===== src/rtl/alu_pkg.sv =====
// Shared opcode encodings, issuer FSM state type and opcode legality check.
// No logic of its own: no latency and no flow control here.
package alu_pkg;

  localparam logic [3:0] OP_ADD = 4'b0000;
  localparam logic [3:0] OP_SUB = 4'b0001;
  localparam logic [3:0] OP_MUL = 4'b0010;
  localparam logic [3:0] OP_DIV = 4'b0100;

  typedef enum logic [1:0] {
    IDLE  = 2'd0,
    ISSUE = 2'd1,
    RESP  = 2'd2
  } state_t;

  function automatic logic op_is_legal(input logic [3:0] op);
    return (op == OP_ADD) || (op == OP_SUB) || (op == OP_MUL) || (op == OP_DIV);
  endfunction

endpackage


===== src/rtl/alu_cmd_fifo.sv =====
// Command FIFO; rd_dat is a register loaded from the head entry on pop (1-cycle read).
// Backpressure: push ignored while full, pop ignored while empty; no full-bypass.
module alu_cmd_fifo #(
  parameter int W     = 8,
  parameter int DEPTH = 4
) (
  input  logic         clk,
  input  logic         rst_n,
  input  logic         push,
  input  logic [W-1:0] wr_dat,
  input  logic         pop,
  output logic [W-1:0] rd_dat,
  output logic         full,
  output logic         empty
);

  localparam int AW = $clog2(DEPTH);
  localparam logic [AW:0] PTR_ONE = {{AW{1'b0}}, 1'b1};

  logic [W-1:0] mem [DEPTH];
  logic [AW:0]  wr_ptr;
  logic [AW:0]  rd_ptr;
  logic         do_push;
  logic         do_pop;

  // Extra pointer MSB distinguishes full from empty when the indices match.
  assign empty   = (wr_ptr == rd_ptr);
  assign full    = (wr_ptr[AW] != rd_ptr[AW]) && (wr_ptr[AW-1:0] == rd_ptr[AW-1:0]);
  assign do_push = push && !full;
  assign do_pop  = pop && !empty;

  always_ff @(posedge clk) begin
    if (do_push) begin
      mem[wr_ptr[AW-1:0]] <= wr_dat;
    end
  end

  always_ff @(posedge clk or negedge rst_n) begin
    if (!rst_n) begin
      wr_ptr <= '0;
      rd_ptr <= '0;
      rd_dat <= '0;
    end else begin
      if (do_push) begin
        wr_ptr <= wr_ptr + PTR_ONE;
      end
      if (do_pop) begin
        rd_ptr <= rd_ptr + PTR_ONE;
        rd_dat <= mem[rd_ptr[AW-1:0]];
      end
    end
  end

endmodule


===== src/rtl/alu_cmd_issuer.sv =====
// Queues ALU commands, issues them to a combinational ALU and returns tagged results; accept->rsp_valid in 2 cycles.
// Backpressure: cmd_ready drops while the FIFO is full; a stalled rsp holds RESP and leaves rsp_* stable.
module alu_cmd_issuer
  import alu_pkg::*;
#(
  parameter int WIDTH = 8,
  parameter int DEPTH = 4,
  parameter int TAG_W = 4
) (
  input  logic                 clk,
  input  logic                 rst_n,
  input  logic                 cmd_valid,
  output logic                 cmd_ready,
  input  logic [WIDTH-1:0]     cmd_in1,
  input  logic [WIDTH-1:0]     cmd_in2,
  input  logic [3:0]           cmd_op,
  input  logic [TAG_W-1:0]     cmd_tag,
  output logic [WIDTH-1:0]     alu_in1,
  output logic [WIDTH-1:0]     alu_in2,
  output logic [3:0]           alu_op,
  output logic                 alu_invalid_data,
  input  logic [2*WIDTH-1:0]   alu_out,
  input  logic                 alu_zero,
  input  logic                 alu_error,
  output logic                 rsp_valid,
  input  logic                 rsp_ready,
  output logic [2*WIDTH-1:0]   rsp_result,
  output logic                 rsp_zero,
  output logic                 rsp_error,
  output logic [TAG_W-1:0]     rsp_tag,
  output logic [15:0]          stat_ops,
  output logic [15:0]          stat_errs
);

  localparam int ENT_W = TAG_W + 4 + 2 * WIDTH;

  state_t             state;
  state_t             state_nxt;
  logic               fifo_full;
  logic               fifo_empty;
  logic               push;
  logic               pop;
  logic               capture;
  logic               rsp_hs;
  logic               rdy_en;
  logic [ENT_W-1:0]   head;
  logic [TAG_W-1:0]   issue_tag;

  // Holds cmd_ready low until the first edge after reset release.
  always_ff @(posedge clk or negedge rst_n) begin
    if (!rst_n) begin
      rdy_en <= 1'b0;
    end else begin
      rdy_en <= 1'b1;
    end
  end

  assign cmd_ready = rdy_en && !fifo_full;
  assign push      = cmd_valid && cmd_ready;
  assign rsp_hs    = rsp_valid && rsp_ready;

  alu_cmd_fifo #(
    .W     (ENT_W),
    .DEPTH (DEPTH)
  ) u_fifo (
    .clk    (clk),
    .rst_n  (rst_n),
    .push   (push),
    .wr_dat ({cmd_tag, cmd_op, cmd_in2, cmd_in1}),
    .pop    (pop),
    .rd_dat (head),
    .full   (fifo_full),
    .empty  (fifo_empty)
  );

  // The FIFO read register doubles as the ALU issue register, so alu_* hold between issues.
  assign alu_in1          = head[0 +: WIDTH];
  assign alu_in2          = head[WIDTH +: WIDTH];
  assign alu_op           = head[2*WIDTH +: 4];
  assign issue_tag        = head[ENT_W-1 -: TAG_W];
  assign alu_invalid_data = !op_is_legal(alu_op);

  always_ff @(posedge clk or negedge rst_n) begin
    if (!rst_n) begin
      state <= IDLE;
    end else begin
      state <= state_nxt;
    end
  end

  always_comb begin
    state_nxt = state;
    pop       = 1'b0;
    capture   = 1'b0;
    unique case (state)
      IDLE: begin
        if (!fifo_empty) begin
          pop       = 1'b1;
          state_nxt = ISSUE;
        end
      end
      ISSUE: begin
        capture   = 1'b1;
        state_nxt = RESP;
      end
      RESP: begin
        if (rsp_ready) begin
          if (!fifo_empty) begin
            pop       = 1'b1;
            state_nxt = ISSUE;
          end else begin
            state_nxt = IDLE;
          end
        end
      end
      default: state_nxt = IDLE;
    endcase
  end

  always_ff @(posedge clk or negedge rst_n) begin
    if (!rst_n) begin
      rsp_valid  <= 1'b0;
      rsp_result <= '0;
      rsp_zero   <= 1'b0;
      rsp_error  <= 1'b0;
      rsp_tag    <= '0;
    end else if (capture) begin
      rsp_valid  <= 1'b1;
      rsp_result <= alu_out;
      rsp_zero   <= alu_zero;
      rsp_error  <= alu_error;
      rsp_tag    <= issue_tag;
    end else if (rsp_hs) begin
      rsp_valid  <= 1'b0;
    end
  end

  always_ff @(posedge clk or negedge rst_n) begin
    if (!rst_n) begin
      stat_ops  <= '0;
      stat_errs <= '0;
    end else if (rsp_hs) begin
      if (stat_ops != 16'hFFFF) begin
        stat_ops <= stat_ops + 16'd1;
      end
      if (rsp_error && (stat_errs != 16'hFFFF)) begin
        stat_errs <= stat_errs + 16'd1;
      end
    end
  end

endmodule


===== config.mk =====
export PLATFORM = ihp-sg13g2
export DESIGN_NAME = alu_cmd_issuer
export DESIGN_NICKNAME = d
export VERILOG_FILES = /design/src/rtl/alu_pkg.sv /design/src/rtl/alu_cmd_fifo.sv /design/src/rtl/alu_cmd_issuer.sv
export SDC_FILE = /design/constraint.sdc
export NUM_CORES = 1
export LEC_CHECK = 0
export ABC_CLOCK_PERIOD_IN_PS = 1000
export BUFFER_PORTS_ARGS = -buffer_cell sg13g2_buf_2
export CAP_MARGIN = 25
export CORE_MARGIN = 24
export CORE_UTILIZATION = 30
export DETAILED_ROUTE_END_ITERATION = 10
export PLACE_DENSITY = 0.58
export SLEW_MARGIN = 25
export SYNTH_ARGS = -nofsm -noshare
export SYNTH_HDL_FRONTEND = slang
export SYNTH_SLANG_ARGS = --single-unit

===== constraint.sdc =====
create_clock -name clk -period 1 [get_ports clk]
set_input_delay 0.15 -clock clk [delete_from_list [all_inputs] [get_ports clk]]
set_output_delay 0.15 -clock clk [all_outputs]
set_load 0.01 [all_outputs]

==> flow_summary.yaml, run 1 <==
route:
  metal4WireLength_um: 64
  vias_per_cell: 5.42
  vias: 5339
  wl_per_cell_um: 29.2
  totalWireLength_um: 28800
  drt_iter0_drc: 122
  metal2Wirelength_um: 14900
  first_pass_iters: 4
  drc: 0
  wl_metal3_um: 13900
  detail-route-antenna-nets: 0
layout:
  area_growth_pct: 38.8
  fin_nets: 1023
  n_antenna_cell: 0
  postLayoutCoreUtil: 0.426
  layout_common_cells: "167 x dfrbpq_1, 163 x buf_2, 146 x mux2_1, 97 x tiehi, 83 x buf_1"
  final_area_mm2: 0.0202
  layout_commonest_cell: "dfrbpq_1"
  drive_gt1_frac: 0.302
  fill_cells: 2739
clock_tree:
  clock_path_buffers: 3
  cts_buffers: 49
  clk_latency_ps: 370
  cts_tree: "done"
  cts_sinks: 184
  clockRootBuffer: "buf_8"
  clk_pin_slew_ps: 30
  ctsHtreeMaxLevel: 5
setup_path:
  reg2reg_slack_ps: -150
  cp.required_ps: 850
  crit_fanout: 2
  start_kind: "register"
  cp.arrival_ps: 1080
  reg2regPathDepth: 8
  endpoint_kind: "output port"
  regToRegStartpoint: "u_fifo.wr_ptr[2]$_DFFE_PN0P_"
  worstSetupStartpoint: "u_fifo.wr_ptr[2]$_DFFE_PN0P_"
  endpoint: "cmd_ready"
  r2r_end: "u_fifo.mem[0][19]$_DFFE_PP_"
  critical_path_class: "reg2out"
floorplan:
  ioPinCount: 123
  core-area_mm2: 0.0475
  nWellTaps: 0
  die_y_um: 268
  dieArea_mm2: 0.0721
  die_w_um: 268
  start_util: 0.307
  std_cell_rows: 57
power:
  power_frac_clock: 0.227
  power_switching_uw: 6570
  p_comb_frac: 0.275
  p_int_uw: 24800
  swShare: 0.209
  ir_worst_vdd_uv: 33700
  p_leak_uw: 1.87
  p_per_area_mw_per_mm2: 1550
  seqPwrFrac: 0.498
synth:
  synth_cell_types: 31
  yosys_warnings: 1
  yosysSeqAreaShare: 0.618
  syn_area_mm2: 0.0146
  yosysTopAreaCell: "dfrbpq_1"
  yosys_register_bits: 184
  synth_top_area_share: 0.618
  synthCells: 555
  synthTopCellsByArea: "dfrbpq_1 62%, mux2_1 18%, mux4_1 6.3%, buf_1 1.5%, xnor2_1 1.2%"
  syn_avg_cell_area_um2: 26.3
timing:
  slew_headroom: 0.895
  report.final.slew_viol_count: 0
  finalCriticalPeriod_ps: 1230
  clock_skew_ps: 5.76
  setup_viol: 135
  tightest_slew_ps: 264
  drv_fanout: 1
  finalHoldViolCount: 0
  period_share: 1.23
  rsz0062_at_grt: "true"
  layout_setup_ws_ps: -231
  fmaxAchievable_ghz: 0.812
  hold_ws_ps: 38.4
job:
  maxCapViolCount: 0
global_route:
  grtUsagemetal4: 0
  grtUsageTotal: 0.0524
  grt_overflow: 0
  grtUsagemetal3: 0.0939
  busiest_layer: "Metal2"
  grt_pass1_vias: 5973
  grt_max_degree: 17
  grt_pass1_wl_um: 43300
  antenna_found_initial: 0
  use_metal2: 0.118
place:
  numPortBuffers: 122
  hpwlAfterDp_um: 21100
  place_ws_ps: -140
  placed_area_mm2: 0.0173
  place_congestion: 0.564
min_path:
  hp-class: "in2reg"
status:
  violations: "max-fanout violations, negative setup slack"
  status: "finished with violations"
## per-layer routing
metal,vias up,share of wire
Metal1,2905,-
Metal2,2414,0.52
Metal3,20,0.48
Metal4,0,0.0022
Metal5,-,0
## flip-flops by register name, summed over array words and instances, names as in the netlist, 2 cells and up
name,cells
stat_errs,16
stat_ops,16
u_fifo.wr_ptr,3
rsp_tag,4
u_fifo.rd_ptr,3
state,2
u_fifo.mem,96
u_fifo.rd_dat,24
rsp_result,16
## Yosys cell counts, drive strengths merged
| library cell | n |
|---|---|
| nor4 | 6 |
| nand2b | 5 |
| or4 | 1 |
| nor3 | 6 |
| xnor2 | 12 |
| nand3b | 2 |
| dfrbpq | 184 |
| inv | 9 |
| a21o | 1 |
| and2 | 5 |
| or2 | 4 |
| mux4 | 24 |
| mux2 | 147 |
| buf | 48 |
| nand4 | 10 |
| nor2 | 18 |
| tiehi | 1 |
| a21oi | 18 |
| nand3 | 16 |
| and4 | 2 |
| nand2 | 14 |
| o21ai | 6 |
| nor2b | 4 |
| xor2 | 8 |
| and3 | 4 |
## worst max-delay path: stages (launching register included)
cell and delay, ps:
dfrbpq_1 190, xor2_1 120, nand3_1 120, buf_1 100, and2_2 100, buf_2 80
## how the worst min path moves through the flow
stage,from,end,slack [ps],cells after the start
2_1_floorplan,rsp_ready,rsp_valid$_DFFE_PN0P_,230,1
3_3_place_gp,stat_errs[8]$_DFFE_PN0P_,stat_errs[8]$_DFFE_PN0P_,280,1
3_5_place_dp,stat_errs[8]$_DFFE_PN0P_,stat_errs[8]$_DFFE_PN0P_,280,1
4_1_cts,rsp_ready,state[1]$_DFFE_PN0P_,9,3
5_1_grt,rsp_ready,state[1]$_DFFE_PN0P_,30,3
6_report,rsp_ready,state[1]$_DFFE_PN0P_,40,3
## power groups by stage
stage               combinational (µW)  sequential (µW)  clock, µW
floorplan                         5740            15500          0
global placement                  8080            15700          0
detailed placement                8180            15700          0
CTS                               8580            15700       7210
global route                      9390            15900       7540
finish                            8650            15600       7120
## through the flow
step | TNS (ps) | power, µW | cells
floorplan | -9160 | 21200 | 651
global placement | -11680 | 23800 | 852
detailed placement | -12450 | 23900 | 852
CTS | -12020 | 31500 | 960
global route | -25290 | 32800 | 985
finish | -14010 | 31400 | 985
## cells by family after synthesis
logic type	synth area share
flip-flops	0.618
multiplexers	0.246
AND/OR/NAND/NOR	0.0619
buffers and inverters	0.0378
AO/OA/AOI/OAI	0.0158
XOR/XNOR	0.0199
other	0.000498
## repair_timing
| action | 4_1_cts | 5_1_grt |
|---|---|---|
| setup buffers | 34 | 28 |
| resized for setup | 30 | 46 |
| hold endpoints to repair | 111 | 0 |
| hold buffers | 42 | 0 |
| setup endpoints to repair | 153 | 176 |
| pin swaps | 18 | 26 |
## layout make-up
cell class              instances  area, µm²  share of cell area
clock buffers                  51       1520              0.0750
tie cells                      97        704              0.0348
flip-flops and latches        184       9040               0.447
multi-input cells             313       5180               0.256
clock inverters                 8       43.5             0.00215
repair buffers                323       3700               0.183
inverters                       9       49.0             0.00242
No activity file was read; power rests on OpenSTA's default activity.
==> run 2: changes to the inputs <==
CORE_UTILIZATION = 49   (was 30)
PLACE_DENSITY = 0.83   (was 0.58)
SKIP_LAST_GASP = 1   (was not set)
==> run 2 against run 1 <==
Net effect: the run still ends with max-fanout violations, negative setup slack unresolved; power up 1.3%; critical path depth unchanged; combinational power grew 3.1%; sequential share of layout area up 0.23 points; utilization rose by 28 points; register-to-register slack lost 90 ps; clock skew rose by 3.4 ps; critical path type unchanged; highest routed layer unchanged.
==> flow_summary.yaml, run 2 (synthesis results as in run 1) <==
route:
  totalWireLength_um: 30100
  first_pass_iters: 4
  vias: 5725
  drt_iter0_drc: 288
  drc: 0
  wl_per_cell_um: 30.7
  vias_per_cell: 5.84
  detail-route-antenna-nets: 0
timing:
  drv_fanout: 1
  period_share: 1.28
  report.final.slew_viol_count: 0
  rsz0062_at_grt: "true"
  fmaxAchievable_ghz: 0.782
  tightest_slew_ps: 242
  hold_ws_ps: 52.1
  layout_setup_ws_ps: -279
  finalHoldViolCount: 0
  setup_viol: 148
  finalCriticalPeriod_ps: 1280
  clock_skew_ps: 9.20
  slew_headroom: 0.903
min_path:
  hold_end: "stat_ops[0]$_DFFE_PN0P_"
  hold_path.startpoint: "rsp_ready"
  hold_depth: 3
  hp-class: "in2reg"
power:
  seqPwrFrac: 0.496
  p_int_uw: 24900
  power_switching_uw: 6910
  p_per_area_mw_per_mm2: 1580
  power_frac_clock: 0.224
  p_leak_uw: 0.728
  swShare: 0.217
  ir_worst_vdd_uv: 18400
  p_comb_frac: 0.281
  total_power_uw: 31800
global_route:
  grt_pass1_vias: 6095
  grtUsageTotal: 0.0791
  grt_pass1_wl_um: 44100
  antenna_found_initial: 0
  grt_max_degree: 17
  grt_overflow: 0
floorplan:
  die_w_um: 220
  std_cell_rows: 44
  die_y_um: 220
  nWellTaps: 0
  dieArea_mm2: 0.0486
  core-area_mm2: 0.0287
  start_util: 0.509
  ioPinCount: 123
setup_path:
  cp.required_ps: 850
  regToRegStartpoint: "u_fifo.rd_ptr[2]$_DFFE_PN0P_"
  critPathBufInv: 2
  r2r_end: "u_fifo.mem[2][18]$_DFFE_PP_"
  crit_family: "simple AND/OR/NAND/NOR gates"
  slowest_delay_ps: 190
  start_kind: "register"
  crit_fanout: 2
  reg2regPathDepth: 8
  crit_chain: "xor2_1, nand3_1, buf_1, and2_1, buf_2"
  critical_path_class: "reg2out"
  reg2reg_slack_ps: -240
  critPathSlowestCell: "dfrbpq_2"
  cp.arrival_ps: 1130
  endpoint_kind: "output port"
place:
  hpwlAfterDp_um: 20500
  place_congestion: 0.593
  numPortBuffers: 122
clock_tree:
  clock_path_buffers: 3
  cts_buffers: 49
  cts_sinks: 184
  clk_latency_ps: 380
  clockRootBuffer: "buf_8"
  ctsHtreeMaxLevel: 5
  cts_tree: "done"
  clk_pin_slew_ps: 30
status:
  status: "finished with violations"
  violations: "max-fanout violations, negative setup slack"
layout:
  postLayoutCoreUtil: 0.703
  drive_gt1_frac: 0.303
  layout_common_cells: "163 x dfrbpq_1, 162 x buf_2, 146 x mux2_1, 97 x tiehi, 78 x buf_1"
  fin_nets: 1019
  area_growth_pct: 38.2
  largest_reg_flops: 96
  layout_commonest_cell: "dfrbpq_1"
  n_antenna_cell: 0
job:
  maxCapViolCount: 0
-- run 2: cell count changes in the layout (fill, tap and decap cells not counted), sizes merged --
cell / change
dlygate4sd3: +1
buf: -6
-- run 2: what timing repair did --
item / in CTS / in global routing
setup endpoints to repair: 150 / 166
setup buffers: 20 / 20
resized for setup: 16 / 57
gates cloned: 0 / 0
pin swaps: 6 / 27
hold buffers: 43 / 0
endpoints found under the hold margin: 106 / 0
-- run 2: tightest hold or removal path, delay by kind of cell --
family,cells,cell delay (ps)
compound gates,2,140
buf+inv,1,100
-- run 2: how the worst max path moves through the flow --
stage / from / endpoint / slack, ps / cells past startpoint
global placement: rsp_ready / u_fifo.rd_dat[4]$_DFFE_PN0P_ / -120 / 6
CTS: u_fifo.wr_ptr[2]$_DFFE_PN0P_ / cmd_ready / -270 / 5
finish: u_fifo.rd_ptr[2]$_DFFE_PN0P_ / cmd_ready / -280 / 5
detailed placement: u_fifo.rd_ptr[2]$_DFFE_PN0P_ / u_fifo.mem[1][17]$_DFFE_PP_ / -240 / 5
floorplan: u_fifo.rd_ptr[0]$_DFFE_PN0P_ / u_fifo.mem[0][10]$_DFFE_PP_ / -130 / 7
global route: u_fifo.wr_ptr[2]$_DFFE_PN0P_ / cmd_ready / -360 / 5
-- run 2: power by group through the flow --
stage | logic (µW) | registers [µW] | clock network, µW
after floorplan | 5740 | 15500 | 0
after global routing | 9540 | 16000 | 7500
after global placement | 7780 | 15600 | 0
final | 8920 | 15800 | 7120
after CTS | 8500 | 15700 | 7130
after detailed placement | 8030 | 15700 | 0
-- run 2: area by class of cell --
cell class	count	area [µm²]
tie cells	97	704
fillers	1127	8510
inverters	9	49.0
repair buffers	319	3630
multi-input cells	313	5170
clock inverters	8	43.5
flip-flops and latches	184	9050
clock buffers	50	1510
-- run 2: layer usage --
layer / GRT usage / wire length (µm)
Metal4: 0.00236 / 688
Metal2: 0.199 / 16700
Metal3: 0.124 / 12700
Metal5: 0 / 0
-- run 2: per-stage QoR --
stage	cell area, µm²	TNS [ps]	setup WS (ps)	instances
2_1_floorplan	15500	-9160	-131	651
3_3_place_gp	17200	-9560	-118	843
3_5_place_dp	17200	-19310	-240	843
4_1_cts	19700	-15590	-267	961
5_1_grt	20200	-31970	-360	980
6_report	20200	-22080	-279	980
==> run 3: changes to the inputs <==
ABC_CLOCK_PERIOD_IN_PS = 1600   (was 1000)
CELL_PAD_IN_SITES_DETAIL_PLACEMENT = 2   (was not set)
CELL_PAD_IN_SITES_GLOBAL_PLACEMENT = 2   (was not set)
CORE_UTILIZATION = 46   (was 49)
PLACE_DENSITY = 0.95   (was 0.83)
clock period = 1.6 ns   (was 1 ns; I/O delays follow)
==> run 3 against run 2 <==
Net effect: the flow finishes with violations (max-fanout violations); count of clock-buffer cells in the layout shrank 1; final cell count shrank 14%; setup slack better by 340 ps; sequential share of layout area grew 5.4 points; utilization decreased by 12 points; sequential cell count unchanged; clock skew fell by 1.4 ps; routed wire length up 9.9%; global-route usage up 0.67 points; power down 40%; critical endpoint unchanged; largest power group unchanged; highest routed layer unchanged.
==> flow_summary.yaml, run 3 (synthesis results as in run 1) <==
status:
  status: "finished with violations"
  violations: "max-fanout violations"
route:
  detail-route-antenna-nets: 0
  vias: 5310
  wl_per_cell_um: 39.4
  first_pass_iters: 4
  drt_iter0_drc: 154
  vias_per_cell: 6.32
  drc: 0
  totalWireLength_um: 33100
layout:
  largest_reg_flops: 96
  area_growth_pct: 22.9
  fin_nets: 880
  layout_common_cells: "182 x dfrbpq_1, 146 x mux2_1, 135 x buf_2, 97 x tiehi, 40 x buf_1"
  drive_gt1_frac: 0.232
  final_area_mm2: 0.0179
  layout_commonest_cell: "dfrbpq_1"
  postLayoutCoreUtil: 0.580
  n_antenna_cell: 0
power:
  ir_worst_vdd_uv: 13300
  total_power_uw: 19200
  p_leak_uw: 0.938
  seqPwrFrac: 0.522
  p_int_uw: 14800
  power_switching_uw: 4370
  p_per_area_mw_per_mm2: 1070
  swShare: 0.228
  power_frac_clock: 0.234
  p_comb_frac: 0.245
clock_tree:
  cts_sinks: 184
  cts_tree: "done"
  ctsHtreeMaxLevel: 5
  clock_path_buffers: 3
  clockRootBuffer: "buf_8"
  cts_buffers: 49
  clk_pin_slew_ps: 30
  clk_latency_ps: 380
setup_path:
  critPathBufInv: 1
  crit_chain: "xor2_1, nand3_1, and2_1, buf_2"
  cp.depth: 4
  reg2reg_slack_ps: 90
  crit_fanout: 5
  regToRegStartpoint: "u_fifo.rd_ptr[2]$_DFFE_PN0P_"
  critPathSlowestCell: "nand3_1"
  start_kind: "register"
  crit_family: "simple AND/OR/NAND/NOR gates"
  endpoint_kind: "output port"
  cp.required_ps: 1360
  critical_path_class: "reg2out"
  slowest_delay_ps: 290
  r2r_end: "u_fifo.mem[1][13]$_DFFE_PP_"
  reg2regPathDepth: 5
  cp.arrival_ps: 1300
timing:
  period_share: 0.963
  finalHoldViolCount: 0
  report.final.slew_viol_count: 0
  drv_fanout: 1
  setup_viol: 0
  slew_headroom: 0.807
  clock_skew_ps: 7.78
  setup_tns_ps: 0
  tightest_slew_ps: 484
  fmaxAchievable_ghz: 0.649
  rsz0062_at_grt: "true"
  finalCriticalPeriod_ps: 1540
place:
  placed_area_mm2: 0.0163
  numPortBuffers: 122
  place_congestion: 0.576
  hpwlAfterDp_um: 23600
floorplan:
  die_w_um: 226
  ioPinCount: 123
  die_y_um: 226
  start_util: 0.472
  core-area_mm2: 0.0309
  dieArea_mm2: 0.0511
  nWellTaps: 0
  std_cell_rows: 46
global_route:
  grt_pass1_wl_um: 48900
  grt_max_degree: 17
  grt_overflow: 0
  antenna_found_initial: 0
  grtUsageTotal: 0.0858
  grt_pass1_vias: 5944
min_path:
  hold_depth: 2
  hold_path.startpoint: "alu_out[14]"
  hp-class: "in2reg"
  hold_end: "rsp_result[14]$_DFFE_PN0P_"
job:
  maxCapViolCount: 0
[run 3: changes by cell type in the layout (fill, tap and decap cells not counted), sizes merged]
| cell | previous run | this run |
|---|---|---|
| buf | 326 | 229 |
| dlygate4sd3 | 43 | 0 |
[run 3: per-layer routing]
layer / wire, µm / share of wire / global-route usage / vias to the layer above
Metal1: - / - / - / 2625
Metal5: 0 / 0 / 0 / -
Metal3: 13300 / 0.40 / 0.122 / 62
Metal2: 19300 / 0.58 / 0.232 / 2623
Metal4: 522 / 0.016 / 0.00120 / 0
[run 3: worst max path at each step]
stage	slack, ps	from	end
3_3_place_gp	170	u_fifo.rd_ptr[1]$_DFFE_PN0P_	u_fifo.rd_dat[16]$_DFFE_PN0P_
6_report	60	u_fifo.rd_ptr[2]$_DFFE_PN0P_	cmd_ready
3_5_place_dp	-0.5	u_fifo.rd_ptr[0]$_DFFE_PN0P_	u_fifo.mem[1][18]$_DFFE_PP_
4_1_cts	10	u_fifo.wr_ptr[0]$_DFFE_PN0P_	cmd_ready
5_1_grt	-30	u_fifo.rd_ptr[2]$_DFFE_PN0P_	cmd_ready
2_1_floorplan	440	stat_errs[4]$_DFFE_PN0P_	stat_errs[12]$_DFFE_PN0P_
[run 3: through the flow]
step           hold WS [ps]  worst slack [ps]  cells
2_1_floorplan           264               437    651
3_3_place_gp            276               171    779
3_5_place_dp            294            -0.499    779
4_1_cts                40.1              14.8    838
5_1_grt                28.5             -28.4    840
6_report               62.3              59.2    840
[run 3: area by class of cell]
class | instances | area [µm²]
fill | 1641 | 13000
sequential | 184 | 9020
multi-input combinational | 313 | 5010
timing repair buffer | 180 | 1590
clock buffer | 49 | 1500
tie | 97 | 704
inverter | 9 | 49.0
clock inverter | 8 | 43.5
[run 3: worst register-to-register path, delay by kind of cell (launching register included)]
family / cells / stage delay, ps
simple gates: 2 / 530
buf+inv: 1 / 240
mux: 1 / 220
flops: 1 / 210
xor+xnor: 1 / 200
[run 3: what timing repair did]
item / CTS / global route
setup buffers: 2 / 2
gates resized for setup: 2 / 6
endpoints found under the setup margin: 18 / 63
pin swaps: 2 / 4
hold buffers: 0 / 0
[run 3: power by group through the flow]
stage / combinational (µW) / sequential [µW] / clock (µW)
floorplan: 3350 / 9680 / 0
global placement: 4340 / 9850 / 0
detailed placement: 4570 / 10000 / 0
CTS: 4710 / 10000 / 4520
global route: 5050 / 10200 / 4730
finish: 4680 / 9990 / 4480
